This design was run with modified .lib files in place of the original ASAP7 PDK's. Gate delays, capacitances and power were changed (see the excerpt below), so these are not the results of the original ASAP7. The PDK's .lef, .gds and wire RC files are unchanged.

<file path="config.mk">
export PLATFORM = asap7
export DESIGN_NAME = aes_mix_columns_iter
export DESIGN_NICKNAME = d
export VERILOG_FILES = /design/src/rtl/aes_mix_columns_iter.sv
export SDC_FILE = /design/constraint.sdc
export NUM_CORES = 1
export LEC_CHECK = 0
export BUFFER_PORTS_ARGS = -buffer_cell BUFx2_ASAP7_75t_R
export CORE_MARGIN = 2
export CORE_UTILIZATION = 40
export CORNER = TC
export CTS_BUF_LIST = BUFx4_ASAP7_75t_R
export DETAILED_ROUTE_END_ITERATION = 8
export SLEW_MARGIN = 40
export SYNTH_ARGS = -nofsm -noshare
export SYNTH_HDL_FRONTEND = slang
export SYNTH_SLANG_ARGS = --single-unit
export TC_NLDM_LIB_FILES = /design/modified/asap7sc7p5t_AO_RVT_TT_nldm_211120.lib /design/modified/asap7sc7p5t_INVBUF_RVT_TT_nldm_220122.lib /design/modified/asap7sc7p5t_OA_RVT_TT_nldm_211120.lib /design/modified/asap7sc7p5t_SIMPLE_RVT_TT_nldm_211120.lib /design/modified/asap7sc7p5t_SEQ_RVT_TT_nldm_220123.lib
</file>
<file path="constraint.sdc">
# times in ps, capacitances in fF
create_clock -name clk -period 550 [get_ports clk]
set_clock_uncertainty 10 [all_clocks]
set_input_delay 55 -clock clk [delete_from_list [all_inputs] [get_ports clk]]
set_output_delay 55 -clock clk [all_outputs]
set_load 10 [all_outputs]
</file>
<file path="src/rtl/aes_mix_columns_iter.sv">
// Iterative AES MixColumns over a 128-bit state, COLS_PER_CYCLE columns per RUN cycle.
// Define AES_INV_MIX_COLUMNS_EN to compile in InvMixColumns, selected per block by IN_INV.
module aes_mix_columns_iter #(
    parameter int COLS_PER_CYCLE = 1
) (
    input  logic         clk,
    input  logic         RST,
    input  logic         IN_VALID,
    output logic         IN_READY,
    input  logic [127:0] IN_DATA,
    input  logic         IN_INV,
    output logic         OUT_VALID,
    input  logic         OUT_READY,
    output logic [127:0] MIXED_DATA,
    output logic         BUSY,
    output logic [1:0]   dbg_state
);

    // Handshake: a transfer happens on a rising edge where VALID & READY are both high;
    // a producer holds VALID and its data until that edge, and READY never depends on VALID.

    if (COLS_PER_CYCLE != 1 && COLS_PER_CYCLE != 2 && COLS_PER_CYCLE != 4) begin : g_bad_cols
        $error("aes_mix_columns_iter: COLS_PER_CYCLE must be 1, 2 or 4");
    end

    typedef enum logic [1:0] {
        IDLE = 2'd0,
        RUN  = 2'd1,
        DONE = 2'd2
    } state_t;

    localparam logic [1:0] CNT_STEP = 2'(COLS_PER_CYCLE);
    localparam logic [1:0] LAST_CNT = 2'(4 - COLS_PER_CYCLE);

    state_t       state_q, state_d;
    logic [127:0] work_q, work_d;
    logic [1:0]   cnt_q, cnt_d;
    logic         out_valid_q, out_valid_d;
    logic         busy_q, busy_d;
    logic [31:0]  col_in, col_out;
    logic         accept;

`ifdef AES_INV_MIX_COLUMNS_EN
    logic         inv_q, inv_d;
`else
    logic         unused_in_inv;
    assign unused_in_inv = IN_INV;
`endif

    function automatic logic [7:0] xtime(input logic [7:0] a);
        return {a[6:0], 1'b0} ^ (a[7] ? 8'h1B : 8'h00);
    endfunction

    function automatic logic [31:0] mix_fwd(input logic [31:0] col);
        logic [7:0]  a [4];
        logic [31:0] res;
        res = '0;
        for (int r = 0; r < 4; r++) a[r] = col[31 - 8*r -: 8];
        for (int r = 0; r < 4; r++) begin
            res[31 - 8*r -: 8] = xtime(a[r]) ^ xtime(a[(r+1)%4]) ^ a[(r+1)%4]
                               ^ a[(r+2)%4] ^ a[(r+3)%4];
        end
        return res;
    endfunction

`ifdef AES_INV_MIX_COLUMNS_EN
    // 0E/0B/0D/09 are built from the x2, x4, x8 multiples of each byte.
    function automatic logic [31:0] mix_inv(input logic [31:0] col);
        logic [7:0]  a [4];
        logic [7:0]  x2 [4];
        logic [7:0]  x4 [4];
        logic [7:0]  x8 [4];
        logic [31:0] res;
        res = '0;
        for (int r = 0; r < 4; r++) begin
            a[r]  = col[31 - 8*r -: 8];
            x2[r] = xtime(a[r]);
            x4[r] = xtime(x2[r]);
            x8[r] = xtime(x4[r]);
        end
        for (int r = 0; r < 4; r++) begin
            res[31 - 8*r -: 8] = (x8[r] ^ x4[r] ^ x2[r])
                               ^ (x8[(r+1)%4] ^ x2[(r+1)%4] ^ a[(r+1)%4])
                               ^ (x8[(r+2)%4] ^ x4[(r+2)%4] ^ a[(r+2)%4])
                               ^ (x8[(r+3)%4] ^ a[(r+3)%4]);
        end
        return res;
    endfunction
`endif

    assign IN_READY = ~RST & ((state_q == IDLE) | ((state_q == DONE) & OUT_READY));
    assign accept   = IN_VALID & IN_READY;

    always_comb begin
        state_d = state_q;
        work_d  = work_q;
        cnt_d   = cnt_q;
        col_in  = '0;
        col_out = '0;
`ifdef AES_INV_MIX_COLUMNS_EN
        inv_d   = inv_q;
`endif
        case (state_q)
            RUN: begin
                // One shared transform unit per group slot; the counter picks the columns.
                for (int j = 0; j < COLS_PER_CYCLE; j++) begin
                    col_in = work_q[127 - 32*(int'(cnt_q) + j) -: 32];
`ifdef AES_INV_MIX_COLUMNS_EN
                    col_out = inv_q ? mix_inv(col_in) : mix_fwd(col_in);
`else
                    col_out = mix_fwd(col_in);
`endif
                    work_d[127 - 32*(int'(cnt_q) + j) -: 32] = col_out;
                end
                cnt_d = cnt_q + CNT_STEP;
                if (cnt_q == LAST_CNT) begin
                    state_d = DONE;
                    cnt_d   = '0;
                end
            end
            DONE: begin
                if (OUT_READY) state_d = IDLE;
            end
            default: ;
        endcase
        if (accept) begin
            state_d = RUN;
            work_d  = IN_DATA;
            cnt_d   = '0;
`ifdef AES_INV_MIX_COLUMNS_EN
            inv_d   = IN_INV;
`endif
        end
    end

    assign out_valid_d = (state_d == DONE);
    assign busy_d      = (state_d != IDLE);

    always_ff @(posedge clk) begin
        if (RST) begin
            state_q     <= IDLE;
            work_q      <= '0;
            cnt_q       <= '0;
            out_valid_q <= 1'b0;
            busy_q      <= 1'b0;
`ifdef AES_INV_MIX_COLUMNS_EN
            inv_q       <= 1'b0;
`endif
        end else begin
            state_q     <= state_d;
            work_q      <= work_d;
            cnt_q       <= cnt_d;
            out_valid_q <= out_valid_d;
            busy_q      <= busy_d;
`ifdef AES_INV_MIX_COLUMNS_EN
            inv_q       <= inv_d;
`endif
        end
    end

    assign OUT_VALID  = out_valid_q;
    assign BUSY       = busy_q;
    assign MIXED_DATA = work_q;
    assign dbg_state  = state_q;

endmodule

</file>
<file path="asap7_excerpts/config.mk">
# Excerpt of asap7/config.mk
# A value set with ?= is a default, which the design's own settings replace.
export DONT_USE_CELLS          = *x1p*_ASAP7* *xp*_ASAP7*
export DONT_USE_CELLS          += SDF* ICG*
export MIN_ROUTING_LAYER       ?= M2
export MIN_CLK_ROUTING_LAYER   ?= M4
export MAX_ROUTING_LAYER       ?= M7
</file>
<file path="asap7_excerpts/tech.lef">
# Excerpt of asap7/lef/asap7_tech_1x_201209.lef
LAYER M2
  TYPE ROUTING ;
  DIRECTION HORIZONTAL ;
  WIDTH 0.018 ;
  PITCH 0.045 0.036 ;
END M2
LAYER M3
  TYPE ROUTING ;
  DIRECTION VERTICAL ;
  PITCH 0.036 ;
  WIDTH 0.018 ;
END M3
LAYER M4
  TYPE ROUTING ;
  DIRECTION HORIZONTAL ;
  PITCH 0.048 ;
  WIDTH 0.024 ;
END M4
LAYER M5
  TYPE ROUTING ;
  DIRECTION VERTICAL ;
  PITCH 0.048 ;
  WIDTH 0.024 ;
END M5
LAYER M6
  TYPE ROUTING ;
  DIRECTION HORIZONTAL ;
  PITCH 0.064 ;
  WIDTH 0.032 ;
END M6
LAYER M7
  TYPE ROUTING ;
  DIRECTION VERTICAL ;
  PITCH 0.064 ;
  WIDTH 0.032 ;
  TYPE ROUTING ;
  DIRECTION VERTICAL ;
END M7
# Excerpt of asap7/lef/asap7sc7p5t_28_R_1x_220121a.lef
SITE asap7sc7p5t
  CLASS CORE ;
  SIZE 0.054 BY 0.270 ;
END asap7sc7p5t
</file>
<file path="asap7_excerpts/setRC.tcl">
# Excerpt of asap7/setRC.tcl
# Resistance in kohm and capacitance in fF, per um of wire. Final timing uses extracted values instead.
set_layer_rc -layer M2 -resistance 4.62311E-02 -capacitance 1.84542E-01
set_layer_rc -layer M3 -resistance 3.63251E-02 -capacitance 1.53955E-01
set_layer_rc -layer M4 -resistance 2.03083E-02 -capacitance 1.89434E-01
set_layer_rc -layer M5 -resistance 1.93005E-02 -capacitance 1.71593E-01
set_layer_rc -layer M6 -resistance 1.18619E-02 -capacitance 1.76146E-01
set_layer_rc -layer M7 -resistance 1.25311E-02 -capacitance 1.47030E-01
set_wire_rc -signal -resistance 3.23151E-02 -capacitance 1.73323E-01
set_wire_rc -clock -resistance 5.13971E-02 -capacitance 1.44549E-01
</file>
<file path="asap7_excerpts/modified/cells.lib">
/* modified .lib (not the original values) */
/* An excerpt, not the whole library; the values are the modified ones that the flow read. It holds,
   for a selection of cell families, the type with the most instances after synthesis (run 1). Some
   cells of the worst setup path after synthesis (run 1) are included. Delay tables are given for
   some arcs of that path, cut to the rows and columns near its slews and loads. Of an arc's
   conditions, only those that set its delay on the path are kept. The other tables are samples, cut
   to their first index points. All files have the units and conditions of the first. Other cells,
   attributes and tables are omitted. */
/* /design/modified/asap7sc7p5t_AO_RVT_TT_nldm_211120.lib (modified) */
library (asap7sc7p5t_AO_RVT_TT_nldm_211120) {
  delay_model : table_lookup;
  capacitive_load_unit (1,ff);
  leakage_power_unit : "1pW";
  time_unit : "1ps";
  voltage_unit : "1V";
  input_threshold_pct_fall : 50;
  input_threshold_pct_rise : 50;
  nom_voltage : 0.7;
  output_threshold_pct_fall : 50;
  output_threshold_pct_rise : 50;
  slew_lower_threshold_pct_fall : 10;
  slew_lower_threshold_pct_rise : 10;
  slew_upper_threshold_pct_fall : 90;
  slew_upper_threshold_pct_rise : 90;
  lu_table_template (delay_template_7x7_x1) {
    variable_1 : input_net_transition;
    variable_2 : total_output_net_capacitance;
  }
  cell (AO22x2_ASAP7_75t_R) {
    area : 0.1458;
    pin (Y) {
      direction : output;
      function : "(A1 * A2) + (B1 * B2)";
      timing () {
        related_pin : "A2";
        timing_sense : positive_unate;
        timing_type : combinational;
        when : "(A1 * !B1 * B2)";
        cell_rise (delay_template_7x7_x1) {
          index_1 ("10, 20");
          index_2 ("1.44, 2.88");
          values ( \
            "31.2166, 36.2201", \
            "35.5675, 40.5581" \
          );
        }
      }
    }
    pin (A1) {
      direction : input;
      capacitance : 0.494888;
    }
    pin (A2) {
      direction : input;
      capacitance : 0.541918;
    }
    pin (B1) {
      direction : input;
      capacitance : 0.529726;
    }
    pin (B2) {
      direction : input;
      capacitance : 0.567344;
    }
  }
  cell (AO32x1_ASAP7_75t_R) {
    area : 0.11664;
    leakage_power () {
      value : 336.623;
    }
    pin (Y) {
      direction : output;
      function : "(A1 * A2 * A3) + (B1 * B2)";
    }
    pin (A1) {
      direction : input;
      capacitance : 0.487327;
    }
    pin (A2) {
      direction : input;
      capacitance : 0.404366;
    }
    pin (A3) {
      direction : input;
      capacitance : 0.451367;
    }
    pin (B1) {
      direction : input;
      capacitance : 0.429759;
    }
    pin (B2) {
      direction : input;
      capacitance : 0.389099;
    }
  }
}
/* /design/modified/asap7sc7p5t_INVBUF_RVT_TT_nldm_220122.lib (modified) */
library (asap7sc7p5t_INVBUF_RVT_TT_nldm_211120) {
  lu_table_template (delay_template_7x7_x1) {
    variable_1 : input_net_transition;
    variable_2 : total_output_net_capacitance;
  }
  cell (BUFx2_ASAP7_75t_R) {
    area : 0.0729;
    leakage_power () {
      value : 229.196;
    }
    pin (Y) {
      direction : output;
      function : "A";
    }
    pin (A) {
      direction : input;
      capacitance : 0.486194;
    }
  }
  cell (BUFx6f_ASAP7_75t_R) {
    area : 0.1458;
    pin (Y) {
      direction : output;
      function : "A";
      timing () {
        related_pin : "A";
        timing_sense : positive_unate;
        timing_type : combinational;
        cell_fall (delay_template_7x7_x1) {
          index_1 ("10, 20, 40");
          index_2 ("2.88, 5.76");
          values ( \
            "30.2427, 34.0909", \
            "36.3553, 40.1489", \
            "46.638, 50.6199" \
          );
        }
      }
    }
    pin (A) {
      direction : input;
      capacitance : 1.09461;
    }
  }
  cell (INVx1_ASAP7_75t_R) {
    area : 0.04374;
    leakage_power () {
      value : 149.384;
    }
    pin (Y) {
      direction : output;
      function : "!A";
      timing () {
        related_pin : "A";
        timing_sense : negative_unate;
        timing_type : combinational;
        cell_rise (delay_template_7x7_x1) {
          index_1 ("5, 10");
          index_2 ("0.72, 1.44");
          values ( \
            "7.32158, 10.4317", \
            "9.22132, 12.3129" \
          );
        }
      }
    }
    pin (A) {
      direction : input;
      capacitance : 0.588932;
    }
  }
}
/* /design/modified/asap7sc7p5t_OA_RVT_TT_nldm_211120.lib (modified) */
library (asap7sc7p5t_OA_RVT_TT_nldm_211120) {
  lu_table_template (delay_template_7x7_x1) {
    variable_1 : input_net_transition;
    variable_2 : total_output_net_capacitance;
  }
  power_lut_template (power_template_7x7_x1) {
    variable_1 : input_transition_time;
    variable_2 : total_output_net_capacitance;
  }
  cell (OA211x2_ASAP7_75t_R) {
    area : 0.11664;
    pin (Y) {
      direction : output;
      function : "(A1 * B * C) + (A2 * B * C)";
      timing () {
        related_pin : "A1";
        timing_sense : positive_unate;
        timing_type : combinational;
        cell_fall (delay_template_7x7_x1) {
          index_1 ("10, 20, 40");
          index_2 ("1.44, 2.88");
          values ( \
            "45.7361, 51.2015", \
            "48.9924, 54.4866", \
            "55.8973, 61.3203" \
          );
        }
      }
    }
    pin (A1) {
      direction : input;
      capacitance : 0.361188;
    }
    pin (A2) {
      direction : input;
      capacitance : 0.382512;
    }
    pin (B) {
      direction : input;
      capacitance : 0.291421;
    }
    pin (C) {
      direction : input;
      capacitance : 0.299296;
    }
  }
  cell (OAI22x1_ASAP7_75t_R) {
    area : 0.1458;
    leakage_power () {
      value : 404.671;
    }
    pin (Y) {
      direction : output;
      function : "(!A1 * !A2) + (!B1 * !B2)";
      internal_power () {
        related_pin : "B2";
        when : "(!A1 * A2 * !B1)";
        rise_power (power_template_7x7_x1) {
          index_1 ("5, 10, 20");
          index_2 ("0.72, 1.44, 2.88");
          values ( \
            "0.206755, 0.207207, 0.208045", \
            "0.203482, 0.203561, 0.205817", \
            "0.200725, 0.201815, 0.203218" \
          );
        }
      }
    }
    pin (A1) {
      direction : input;
      capacitance : 0.792;
    }
    pin (A2) {
      direction : input;
      capacitance : 0.894068;
    }
    pin (B1) {
      direction : input;
      capacitance : 0.724274;
    }
    pin (B2) {
      direction : input;
      capacitance : 0.830125;
    }
  }
}
/* /design/modified/asap7sc7p5t_SIMPLE_RVT_TT_nldm_211120.lib (modified) */
library (asap7sc7p5t_SIMPLE_RVT_TT_nldm_211120) {
  lu_table_template (delay_template_7x7_x1) {
    variable_1 : input_net_transition;
    variable_2 : total_output_net_capacitance;
  }
  power_lut_template (power_template_7x7_x1) {
    variable_1 : input_transition_time;
    variable_2 : total_output_net_capacitance;
  }
  cell (AND2x2_ASAP7_75t_R) {
    area : 0.08748;
    leakage_power () {
      value : 310.057;
    }
    pin (Y) {
      direction : output;
      function : "(A * B)";
      timing () {
        related_pin : "A";
        timing_sense : positive_unate;
        timing_type : combinational;
        cell_rise (delay_template_7x7_x1) {
          index_1 ("5, 10, 20");
          index_2 ("1.44, 2.88, 5.76");
          values ( \
            "20.7989, 24.6342, 31.2977", \
            "22.0954, 25.9191, 32.6082", \
            "24.5663, 28.3835, 35.0556" \
          );
        }
      }
    }
    pin (A) {
      direction : input;
      capacitance : 0.362494;
    }
    pin (B) {
      direction : input;
      capacitance : 0.394741;
    }
  }
  cell (NAND2x1_ASAP7_75t_R) {
    area : 0.08748;
    leakage_power () {
      value : 261.846;
    }
    pin (Y) {
      direction : output;
      function : "(!A) + (!B)";
      timing () {
        related_pin : "A";
        timing_sense : negative_unate;
        timing_type : combinational;
        cell_rise (delay_template_7x7_x1) {
          index_1 ("5, 10");
          index_2 ("0.72, 1.44");
          values ( \
            "17.226, 22.1466", \
            "20.0735, 25.1556" \
          );
        }
      }
    }
    pin (A) {
      direction : input;
      capacitance : 0.792146;
    }
    pin (B) {
      direction : input;
      capacitance : 0.792265;
    }
  }
  cell (NOR2x1_ASAP7_75t_R) {
    area : 0.08748;
    leakage_power () {
      value : 110.785;
    }
    pin (Y) {
      direction : output;
      function : "(!A * !B)";
      timing () {
        related_pin : "A";
        timing_sense : negative_unate;
        timing_type : combinational;
        cell_rise (delay_template_7x7_x1) {
          index_1 ("10, 20");
          index_2 ("0.72, 1.44, 2.88");
          values ( \
            "11.5862, 14.6242, 20.593", \
            "14.151, 17.5314, 23.5323" \
          );
        }
      }
    }
    pin (A) {
      direction : input;
      capacitance : 0.831129;
    }
    pin (B) {
      direction : input;
      capacitance : 0.844259;
    }
  }
  cell (OR3x1_ASAP7_75t_R) {
    area : 0.08748;
    leakage_power () {
      value : 191.646;
    }
    pin (Y) {
      direction : output;
      function : "(A) + (B) + (C)";
      timing () {
        related_pin : "A";
        timing_sense : positive_unate;
        timing_type : combinational;
        cell_rise (delay_template_7x7_x1) {
          index_1 ("5, 10, 20");
          index_2 ("0.72, 1.44");
          values ( \
            "22.0858, 27.1659", \
            "24.8675, 29.9379", \
            "29.64, 34.7227" \
          );
        }
      }
    }
    pin (A) {
      direction : input;
      capacitance : 0.520528;
    }
    pin (B) {
      direction : input;
      capacitance : 0.486695;
    }
    pin (C) {
      direction : input;
      capacitance : 0.486946;
    }
  }
  cell (XNOR2x1_ASAP7_75t_R) {
    area : 0.17496;
    pin (Y) {
      direction : output;
      function : "(A * B) + (!A * !B)";
      timing () {
        related_pin : "B";
        timing_sense : positive_unate;
        timing_type : combinational;
        when : "A";
        cell_fall (delay_template_7x7_x1) {
          index_1 ("20, 40");
          index_2 ("0.72, 1.44, 2.88");
          values ( \
            "32.0014, 35.42, 41.69", \
            "40.1791, 43.6608, 50.0595" \
          );
        }
      }
    }
    pin (A) {
      direction : input;
      capacitance : 1.398;
    }
    pin (B) {
      direction : input;
      capacitance : 1.39504;
    }
  }
  cell (XNOR2x2_ASAP7_75t_R) {
    area : 0.16038;
    leakage_power () {
      value : 447.055;
    }
    pin (Y) {
      direction : output;
      function : "(A * B) + (!A * !B)";
      internal_power () {
        related_pin : "B";
        when : "!A";
        rise_power (power_template_7x7_x1) {
          index_1 ("5, 10, 20");
          index_2 ("1.44, 2.88");
          values ( \
            "0.308505, 0.313443", \
            "0.306011, 0.310744", \
            "0.302338, 0.307071" \
          );
        }
      }
    }
    pin (A) {
      direction : input;
      capacitance : 0.894843;
    }
    pin (B) {
      direction : input;
      capacitance : 0.86512;
    }
  }
  cell (XOR2x2_ASAP7_75t_R) {
    area : 0.16038;
    pin (Y) {
      direction : output;
      function : "(A * !B) + (!A * B)";
      timing () {
        related_pin : "B";
        timing_sense : negative_unate;
        timing_type : combinational;
        when : "A";
        cell_rise (delay_template_7x7_x1) {
          index_1 ("20, 40");
          index_2 ("1.44, 2.88");
          values ( \
            "53.2126, 58.5566", \
            "61.4981, 66.935" \
          );
        }
      }
    }
    pin (A) {
      direction : input;
      capacitance : 0.84717;
    }
    pin (B) {
      direction : input;
      capacitance : 0.894269;
    }
  }
}
/* /design/modified/asap7sc7p5t_SEQ_RVT_TT_nldm_220123.lib (modified) */
library (asap7sc7p5t_SEQ_RVT_TT_nldm_220123) {
  lu_table_template (delay_template_7x7) {
    variable_1 : input_net_transition;
    variable_2 : total_output_net_capacitance;
  }
  power_lut_template (passive_power_template_7x1) {
    variable_1 : input_transition_time;
  }
  cell (DFFHQNx1_ASAP7_75t_R) {
    area : 0.2916;
    leakage_power () {
      value : 654.75;
    }
    pin (QN) {
      direction : output;
      function : "IQN";
      timing () {
        related_pin : "CLK";
        timing_sense : non_unate;
        timing_type : rising_edge;
        cell_fall (delay_template_7x7) {
          index_1 ("5, 10");
          index_2 ("1.44, 2.88");
          values ( \
            "55.692, 64.8394", \
            "57.6032, 66.7514" \
          );
        }
      }
    }
    pin (CLK) {
      direction : input;
      capacitance : 0.403526;
      internal_power () {
        when : "(!D * !QN)";
        fall_power (passive_power_template_7x1) {
          index_1 ("5, 10, 20");
          values ( \
            "0.476285, 0.473436, 0.46854" \
          );
        }
      }
    }
    pin (D) {
      direction : input;
      capacitance : 0.474999;
    }
    ff (IQN,IQNN) {
      clocked_on : "CLK";
      next_state : "!D";
    }
  }
}
</file>
The following results are with the modified .lib, not the original.
==> Yosys cells after proc, flatten, opt, wreduce, memory -nomap -nowiden <==
Index checks and enable logic that the tools add are counted.
{ "word_totals": {"in_bits": 133, "rom_bits": 0, "ramBits": 0, "memories": 0, "out_inout_bits": 133, "word_cells": 56, "latch_bits": 0, "reg_bits": 134} }
{ "classes": {"reduce_logical": 4, "mul": 0, "shifts": 3, "add_sub_neg": 3, "bitwise": 25, "div": 0, "mux": 12, "magnitude_cmp": 0, "eq_ne": 4} }
{ "op_table": {"columns": ["op", "n"], "rows": [
  ["$mux 128", 2],
  ["$shift 32x33->159 const A", 1],
  ["$shiftx 159x8->32", 1],
  ["$shiftx 32x33->159", 1],
  ["$bwmux 128", 1],
  ["$xor 8x8->8", 16],
  ["$neg 8->33", 1],
  ["$xor 8x5->8", 4],
  ["$mux 5", 4],
  ["$mux 2", 4],
  ["$sub 7x7->8 const A", 1],
  ["$eq 2x2->1 const B", 3],
  ["$pmux 2 s2", 1],
  ["$reduce_bool 2->1", 2],
  ["$and 1x1->1", 3],
  ["$add 2x1->2 const B", 1],
  ["$eq 2x1->1 const B", 1],
  ["$logic_not 2->1", 1],
  ["$reduce_or 2->1", 1],
  ["$not 1->1", 1],
  ["$or 1x1->1", 1]
]} }

==> Depth between registers and ports, before layout <==
Gate-level depths: netlist (run 1).
{ "logic_depth": {"depth_word": 12, "mapped_depth": 9, "depth_no_buf": 7} }

==> Worst setup path before layout (run 1) <==
No wires, ideal clock.
{ "synth_timing": {"path_type": "register to register", "from": "register cnt_q[0]", "to": "register work_q[78], in the netlist MIXED_DATA[78]", "path_buffers": 3, "path_stages_with_launch": 10, "synth_period_minus_slack_ps": 477.0, "t_required_ps": 517.5, "setup_time_ps": 22.5, "setup_slack_ps": 73.0, "t_arrival_ps": 444.6, "path_cell_list": "DFFHQNx1 BUFx12f BUFx12f BUFx6f OA211x2 NOR2x1 XNOR2x2 XNOR2x1 XOR2x2 AO22x2"} }
{ "synth_via": {"elab_chain_cells": 12, "word_cells_on_any_way": 32, "classes_between": "add/sub (2); shift (3); mux (7); bitwise (20)"} }
{ "synth_rtl": {"columns": ["element", "line_no", "source"], "rows": [
  ["from (decl)", "37", "logic [1:0] cnt_q, cnt_d;"],
  ["from (signal assigned)", "152", "cnt_q <= cnt_d;"],
  ["$sub 7x7->8 *", "107, 113", null],
  ["$shiftx 159x8->32", "107", "col_in = work_q[127 - 32*(int'(cnt_q) + j) -: 32];"],
  ["$mux 5", "51", "return {a[6:0], 1'b0} ^ (a[7] ? 8'h1B : 8'h00);"],
  ["$xor 8x5->8", "51", null],
  ["$xor 8x8->8 (2 in a row)", "60", "res[31 - 8*r -: 8] = xtime(a[r]) ^ xtime(a[(r+1)%4]) ^ a[(r+1)%4]"],
  ["$xor 8x8->8 (2 in a row)", "61", "^ a[(r+2)%4] ^ a[(r+3)%4];"],
  ["$shiftx 32x33->159", "113", "work_d[127 - 32*(int'(cnt_q) + j) -: 32] = col_out;"],
  ["$bwmux 128 *", "113", null],
  ["$mux 128 *", "103", "case (state_q)"],
  ["$mux 128 *", "126", "if (accept) begin"],
  ["to (signal assigned)", "151", "work_q <= work_d;"],
  ["to (decl)", "36", "logic [127:0] work_q, work_d;"]
]} }
Mark *: on every way between the ends. The rest lies on a longest branch, timed or not. The select of a mux whose other input is x is not followed.
A chain may end at the register's enable or synchronous reset.

==> Worst setup path after layout (run 1) <==
{ "layout_timing": {"from": "register cnt_q[0]", "to": "register work_q[2], in the netlist MIXED_DATA[2]"} }
The elaborated chain is that of the path after synthesis.

==> Cells and area after synthesis (run 1), for the excerpt's cell types <==
{ "synth_cell_usage": {"columns": ["cell", "n", "area_um2"], "rows": [
  ["INVx1", 162, 7.086],
  ["DFFHQNx1", 134, 39.074],
  ["XNOR2x2", 77, 12.349],
  ["BUFx2", 69, 5.030],
  ["AO32x1", 65, 7.582],
  ["OAI22x1", 64, 9.331],
  ["NAND2x1", 64, 5.599],
  ["OA211x2", 63, 7.348],
  ["AO22x2", 58, 8.456],
  ["XOR2x2", 40, 6.415],
  ["NOR2x1", 29, 2.537],
  ["OR3x1", 28, 2.449],
  ["XNOR2x1", 25, 4.374],
  ["BUFx6f", 9, 1.312],
  ["AND2x2", 4, 0.350],
  ["other types (15)", 106, 13.720],
  ["all cells", 997, 133.013]
]} }

==> Worst setup path after synthesis (run 1), arc by arc <==
No wires, ideal clock.
{ "synth_path_start": {"path_type": "register to register", "launch_clock_arrival_ps": 0.0} }
{ "synth_arcs": {"columns": ["cell", "arc", "edge_in_out", "in_slew_ps", "load_cap_fF", "arc_delay_ps"], "rows": [
  ["DFFHQNx1", "CLK->QN", "rise->fall", 0.0, 2.13, 58.2],
  ["BUFx12f", "A->Y", "fall->fall", 32.7, 9.06, 45.8],
  ["BUFx12f", "A->Y", "fall->fall", 19.5, 9.65, 39.4],
  ["BUFx6f", "A->Y", "fall->fall", 19.1, 4.04, 37.3],
  ["OA211x2", "A1->Y", "fall->fall", 16.1, 0.83, 45.4],
  ["NOR2x1", "A->Y", "fall->rise", 19.6, 2.65, 22.5],
  ["XNOR2x2", "A->Y", "rise->fall", 30.0, 4.88, 68.5],
  ["XNOR2x1", "B->Y", "fall->fall", 33.0, 1.66, 41.7],
  ["XOR2x2", "B->Y", "fall->rise", 28.6, 1.03, 55.3],
  ["AO22x2", "A2->Y", "rise->rise", 16.0, 0.48, 30.5]
]} }
{ "synth_capture": {"t_arrival_ps": 444.6, "t_required_ps": 517.5, "setup_slack_ps": 73.0} }

The following results are with the modified .lib, not the original.
==> impl_metrics.tcl, run 1 <==
set metrics [dict create \
    antenna_cells 0 \
    top_level_ports 266 \
    critPathKind "flop to flop" \
    layout-drive-gt1-share 0.591 \
    setup_viol 0 \
    hold_depth 5 \
    rsz0062_at_grt "yes" \
    yosysWarnings 1 \
    required_ps 671 \
    post_drt_wl_per_cell_um 2.65 \
    hold_viol 0 \
    end_kind "flop" \
    hold_class "input port to flop" \
    r2r_cells 9 \
    fillers 1751 \
    vias_per_cell 7.16 \
    stdcell_area_um2 179 \
    area_growth_syn_to_layout_pct 34.6 \
    syn_nets 1130 \
    m2Wirelength_um 1540 \
    wl_m3_um 2280 \
    first_global_vias 10800 \
    seq_area_frac_synth 0.294 \
    clkTransAtPathRegs_ps 44 \
    hold_ws_ps 7.93 \
    final_common_cell "BUFx2" \
    hpwl_um 3330 \
    ff2ff_setup_slack_ps 5 \
    wl_m4_um 415 \
    powerDensity_nw_per_um2 9640 \
    nets 1662 \
    vdd_drop_max_uv 4890 \
    tritoncts "built" \
    outcome "finished, final reports clean" \
    cp_slowest_cell "DFFHQNx3" \
    synthXorXnorAreaFrac 0.178 \
    drt_iter0_drc 202 \
    wirelength_um 4440 \
    core_area_um2 323 \
    grt_max_degree 67 \
    syn_inst 997 \
    row_count 66 \
    h-tree-depth 4 \
    synth_seq_cells 134 \
    clkSinkCount 134 \
    cts_setup_buffers 0 \
    ys.flop_type "DFFHQNx1" \
    maxCapViolations 0 \
    numCtsBuffers 17 \
    synth_fa_ha_area_frac 0 \
    path_max_fanout 22 \
    slowest_delay_ps 114 \
    crit_chain "BUFx12f, NAND2x1, OA211x2, NOR2x1, XNOR2x1, XNOR2x2, XNOR2x2, OAI22x1, BUFx2" \
    drtAntennaViolNets 0 \
    root_buffer "BUFx4" \
    crit_path_start_kind "flop" \
    synth.cell_area_um2 133 \
    ys_types 30 \
    worst_slew_pin_slew_ps 197 \
    relSlewSlack 0.386 \
    yosys.area_share.simple 0.0951 \
    max_freq_ghz 1.83 \
    num_vias 12000 \
    place_area_um2 153 \
    gp_congestion 0.602 \
    grt_pass1_wl_um 6420 \
    cts_buffer_depth 2 \
    min_period_over_period 0.991 \
    cpMostUsedCell "XNOR2x2" \
    grt_usage 0.104 \
    hold_path_end "MIXED_DATA[50]" \
    postSynthAreaPerCell_um2 0.133 \
    die-area_um2 494 \
    synth_comb_area_leader "compound AO/OA/AOI/OAI gates" \
    slew_violations 0 \
    worstSkewPairLatency_ps 140 \
    final_cell_mix "BUFx2, INVx1, DFFHQNx1" \
    die_y_um 22.2 \
    io_buffers 264 \
    r2r_end "MIXED_DATA[2]" \
    hold_start "IN_DATA[50]" \
    gr-total-overflow 0 \
    cp.arrival_ps 666 \
    initial_core_util 0.411 \
    die_w_um 22.2 \
    leakagePower_nw 365 \
    ys_async_sr_fraction 0 \
    r2r-start "cnt_q[0]" \
    drtPass1Iterations 4 \
    drcViolationCount 0 \
    period_needed_ps 545 \
    synth_compound_area_frac 0.321 \
]
-- cell usage after synthesis, drive strengths merged, types with 4 or more instances --
master | number | area share
AO32 | 65 | 0.057
OA21 | 26 | 0.020
BUF | 88 | 0.059
XOR2 | 43 | 0.052
AND3 | 4 | 0.0026
AO21 | 5 | 0.0034
AO22 | 64 | 0.069
DFFHQN | 134 | 0.29
NOR2 | 37 | 0.028
OA211 | 63 | 0.055
INV | 162 | 0.053
XNOR2 | 102 | 0.13
OR3 | 28 | 0.018
OAI22 | 64 | 0.070
AND2 | 4 | 0.0026
AOI22 | 40 | 0.044
NAND2 | 64 | 0.042
-- sequential cells by signal, summed over array words and instances, names as in the netlist --
register and count:
cnt_q 2, BUSY 1, OUT_VALID 1, MIXED_DATA 128, dbg_state 2
-- kinds of logic after synthesis --
group | Yosys count
AO/OA/AOI/OAI | 329
buffers and inverters | 250
XOR/XNOR | 145
AND/OR/NAND/NOR | 139
flip-flops | 134
-- per-layer routing --
layer  global-route usage  part of all wire  vias up
M7                      0                 0        -
M6                      0                 0        0
M5                 0.0335             0.047        0
M4                 0.0365             0.093      182
M3                  0.222              0.51      763
M2                  0.213              0.35     6534
M1                      -                 -     4501
-- how the worst max path moves through the flow --
stage          slack (ps)          from              to
2_1_floorplan          73      cnt_q[0]  MIXED_DATA[78]
3_5_place_dp           24      cnt_q[0]  MIXED_DATA[60]
6_report                5      cnt_q[0]   MIXED_DATA[2]
3_3_place_gp           26      cnt_q[0]  MIXED_DATA[35]
4_1_cts                 4  dbg_state[0]        IN_READY
5_1_grt                -7      cnt_q[0]  MIXED_DATA[40]
-- where the power goes --
part	leakage [nW]	internal, W	total (W)	switching, W
combinational	273	0.000455	0.00125	0.000798
sequential	85.4	0.000304	0.000328	0.0000240
clock	6.72	0.0000402	0.000144	0.000103
-- critical path: cells and delay by family (launching register included) --
| kind | cells | cell delay [ps] |
|---|---|---|
| XOR/XNOR | 3 | 172 |
| flip-flops | 1 | 114 |
| buffers and inverters | 2 | 107 |
| AO/OA/AOI/OAI | 2 | 65 |
| AND/OR/NAND/NOR | 2 | 57 |
-- layout make-up --
class	instances	area (µm²)	share of cell area
multi-input cells	613	79.1	0.442
inverters	162	7.10	0.0397
flip-flops and latches	134	39.1	0.218
clock inverters	13	0.948	0.00529
clock buffers	19	1.94	0.0108
repair buffers	601	47.0	0.263
well taps	132	3.85	0.0215
-- metrics by stage --
stage / TNS (ps) / std cells / total power (W) / util / setup WS (ps)
2_1_floorplan: 0 / 997 / 0.00133 / - / 73.0
3_3_place_gp: 0 / 1331 / 0.00157 / 0.469 / 26.3
3_5_place_dp: 0 / 1341 / 0.00157 / 0.474 / 23.6
4_1_cts: 0 / 1649 / 0.00173 / 0.545 / 3.64
5_1_grt: -23.6 / 1674 / 0.00179 / 0.554 / -7.30
6_report: 0 / 1674 / 0.00172 / 0.554 / 5.03
-- what timing repair did --
| action | in CTS | in global routing |
|---|---|---|
| endpoints found under the hold margin | 134 | 18 |
| resized for setup | 1 | 13 |
| setup endpoints to repair | 1 | 22 |
| pin swaps | 0 | 2 |
| hold buffers | 276 | 25 |
Power figures use the tool's default switching activity.
==> run 2, diff against run 1 <==
- clock period: 550 -> 680 ps (I/O delays scaled with it)
The following results are with the modified .lib, not the original.
==> run 2 against run 1 <==
  * Power decreased by 19%
  * Critical path depth decreased by 4
  * Largest cell class unchanged
  * Clock power down 17%
  * Combinational power down 19%
  * Largest power group unchanged
  * Critical path type is now flop to primary output
==> impl_metrics.tcl, run 2 (synthesis gave the netlist of run 1 again) <==
set metrics [dict create \
    outcome "finished, final reports clean" \
    cp.depth 5 \
    final_cells 1593 \
    period_needed_ps 658 \
    path_buf_inv 4 \
    ff2ff_setup_slack_ps 23 \
    crit_chain "OA211x2, BUFx3, BUFx12, BUFx10, BUFx3" \
    die_y_um 22.2 \
    grt_usage 0.104 \
    vias_per_cell 7.25 \
    die-area_um2 494 \
    h-tree-depth 4 \
    first_global_vias 10400 \
    root_buffer "BUFx4" \
    drtPass1Iterations 4 \
    final_cell_mix "BUFx2, INVx1, DFFHQNx1" \
    drcViolationCount 0 \
    end_kind "primary output" \
    final_common_cell "BUFx2" \
    hold_depth 5 \
    cp_top_family "buffers and inverters" \
    dp.cells 1335 \
    path_max_fanout 23 \
    post_drt_wl_per_cell_um 2.78 \
    largest_reg_flops 128 \
    drtAntennaViolNets 0 \
    crit_path_start_kind "flop" \
    gr-total-overflow 0 \
    grt_max_degree 54 \
    setup_viol 0 \
    cpMostUsedCell "BUFx3" \
    fillers 1787 \
    worstSkewPairLatency_ps 140 \
    tns_ps 0 \
    gp_congestion 0.578 \
    wirelength_um 4420 \
    required_ps 602 \
    clkSinkCount 134 \
    min_period_over_period 0.967 \
    worst_slew_pin_slew_ps 180 \
    core_area_um2 323 \
    relSlewSlack 0.438 \
    vdd_drop_max_uv 4010 \
    hold_viol 0 \
    r2r_cells 9 \
    slew_violations 0 \
    layout-drive-gt1-share 0.568 \
    cp.arrival_ps 580 \
    grt_pass1_wl_um 6310 \
    slowest_delay_ps 86 \
    top_level_ports 266 \
    cts_buffer_depth 2 \
    critPathKind "flop to primary output" \
    drt_iter0_drc 234 \
    row_count 66 \
    tritoncts "built" \
    clkTransAtPathRegs_ps 41 \
    leakagePower_nw 352 \
    hold_class "input port to flop" \
    max_freq_ghz 1.52 \
    cp_slowest_cell "OA211x2" \
    rsz0062_at_grt "no" \
    initial_core_util 0.411 \
    maxCapViolations 0 \
    hpwl_um 3340 \
    area_growth_syn_to_layout_pct 29.8 \
    die_w_um 22.2 \
    num_vias 11500 \
    antenna_cells 0 \
    powerDensity_nw_per_um2 8060 \
    numCtsBuffers 17 \
    io_buffers 264 \
    hold_ws_ps 8.51 \
    nets 1581 \
]
## run 2: cell count changes in the layout (fill, tap and decap cells not counted), moves of 2 or more
| cell | before | now |
|---|---|---|
| BUFx2 | 562 | 478 |
| BUFx3 | 9 | 16 |
| BUFx6f | 19 | 13 |
| BUFx12 | 0 | 4 |
| BUFx12f | 5 | 1 |
| INVx4 | 4 | 6 |
## run 2: metrics by stage
stage | setup slack (ps) | power [W] | cell area, µm² | utilization
floorplan | 203 | 0.00108 | 133 | -
global placement | 82.3 | 0.00126 | 150 | 0.464
detailed placement | 67.0 | 0.00127 | 153 | 0.472
CTS | 32.3 | 0.00140 | 170 | 0.527
global route | 3.56 | 0.00144 | 173 | 0.534
finish | 22.1 | 0.00139 | 173 | 0.534
## run 2: cell type report
cell class	count	area, µm²	share of cell area
Multi-Input combinational cell	613	79.0	0.457
Timing Repair Buffer	520	40.7	0.236
Sequential cell	134	39.1	0.226
Inverter	162	7.10	0.0411
Tap cell	132	3.85	0.0223
Clock buffer	19	1.94	0.0112
Clock inverter	13	0.991	0.00574
## run 2: path summary, 6_finish.rpt
kind | start | endpoint
worst min-delay path | IN_DATA[3] | MIXED_DATA[3]
worst min register to register | MIXED_DATA[31] | MIXED_DATA[31]
worst max-delay path | dbg_state[0] | IN_READY
worst max register to register | cnt_q[0] | MIXED_DATA[39]
## run 2: report_power, final
group	internal [W]	switching [W]
Combinational	0.000363	0.000643
Sequential	0.000246	0.0000205
Clock	0.0000329	0.0000856
## run 2: tightest hold or removal path, cell delays in order
cell and delay [ps]:
BUFx2 26, BUFx2 32, INVx1 9, OA21x2 29, OAI22x1 12
## run 2: repair_timing
action / in CTS / in global routing
hold endpoints to repair: 133 / 13
setup buffers: 0 / 5
hold buffers: 204 / 13
setup endpoints to repair: 0 / 1
resized for setup: 0 / 1
## run 2: metal layers
metal	track usage	up-vias	routed length (µm)
M6	0	0	0
M4	0.0359	169	403
M2	0.211	6250	1560
M5	0.0346	0	209
M1	-	4344	-
M3	0.220	785	2250
M7	0	-	0
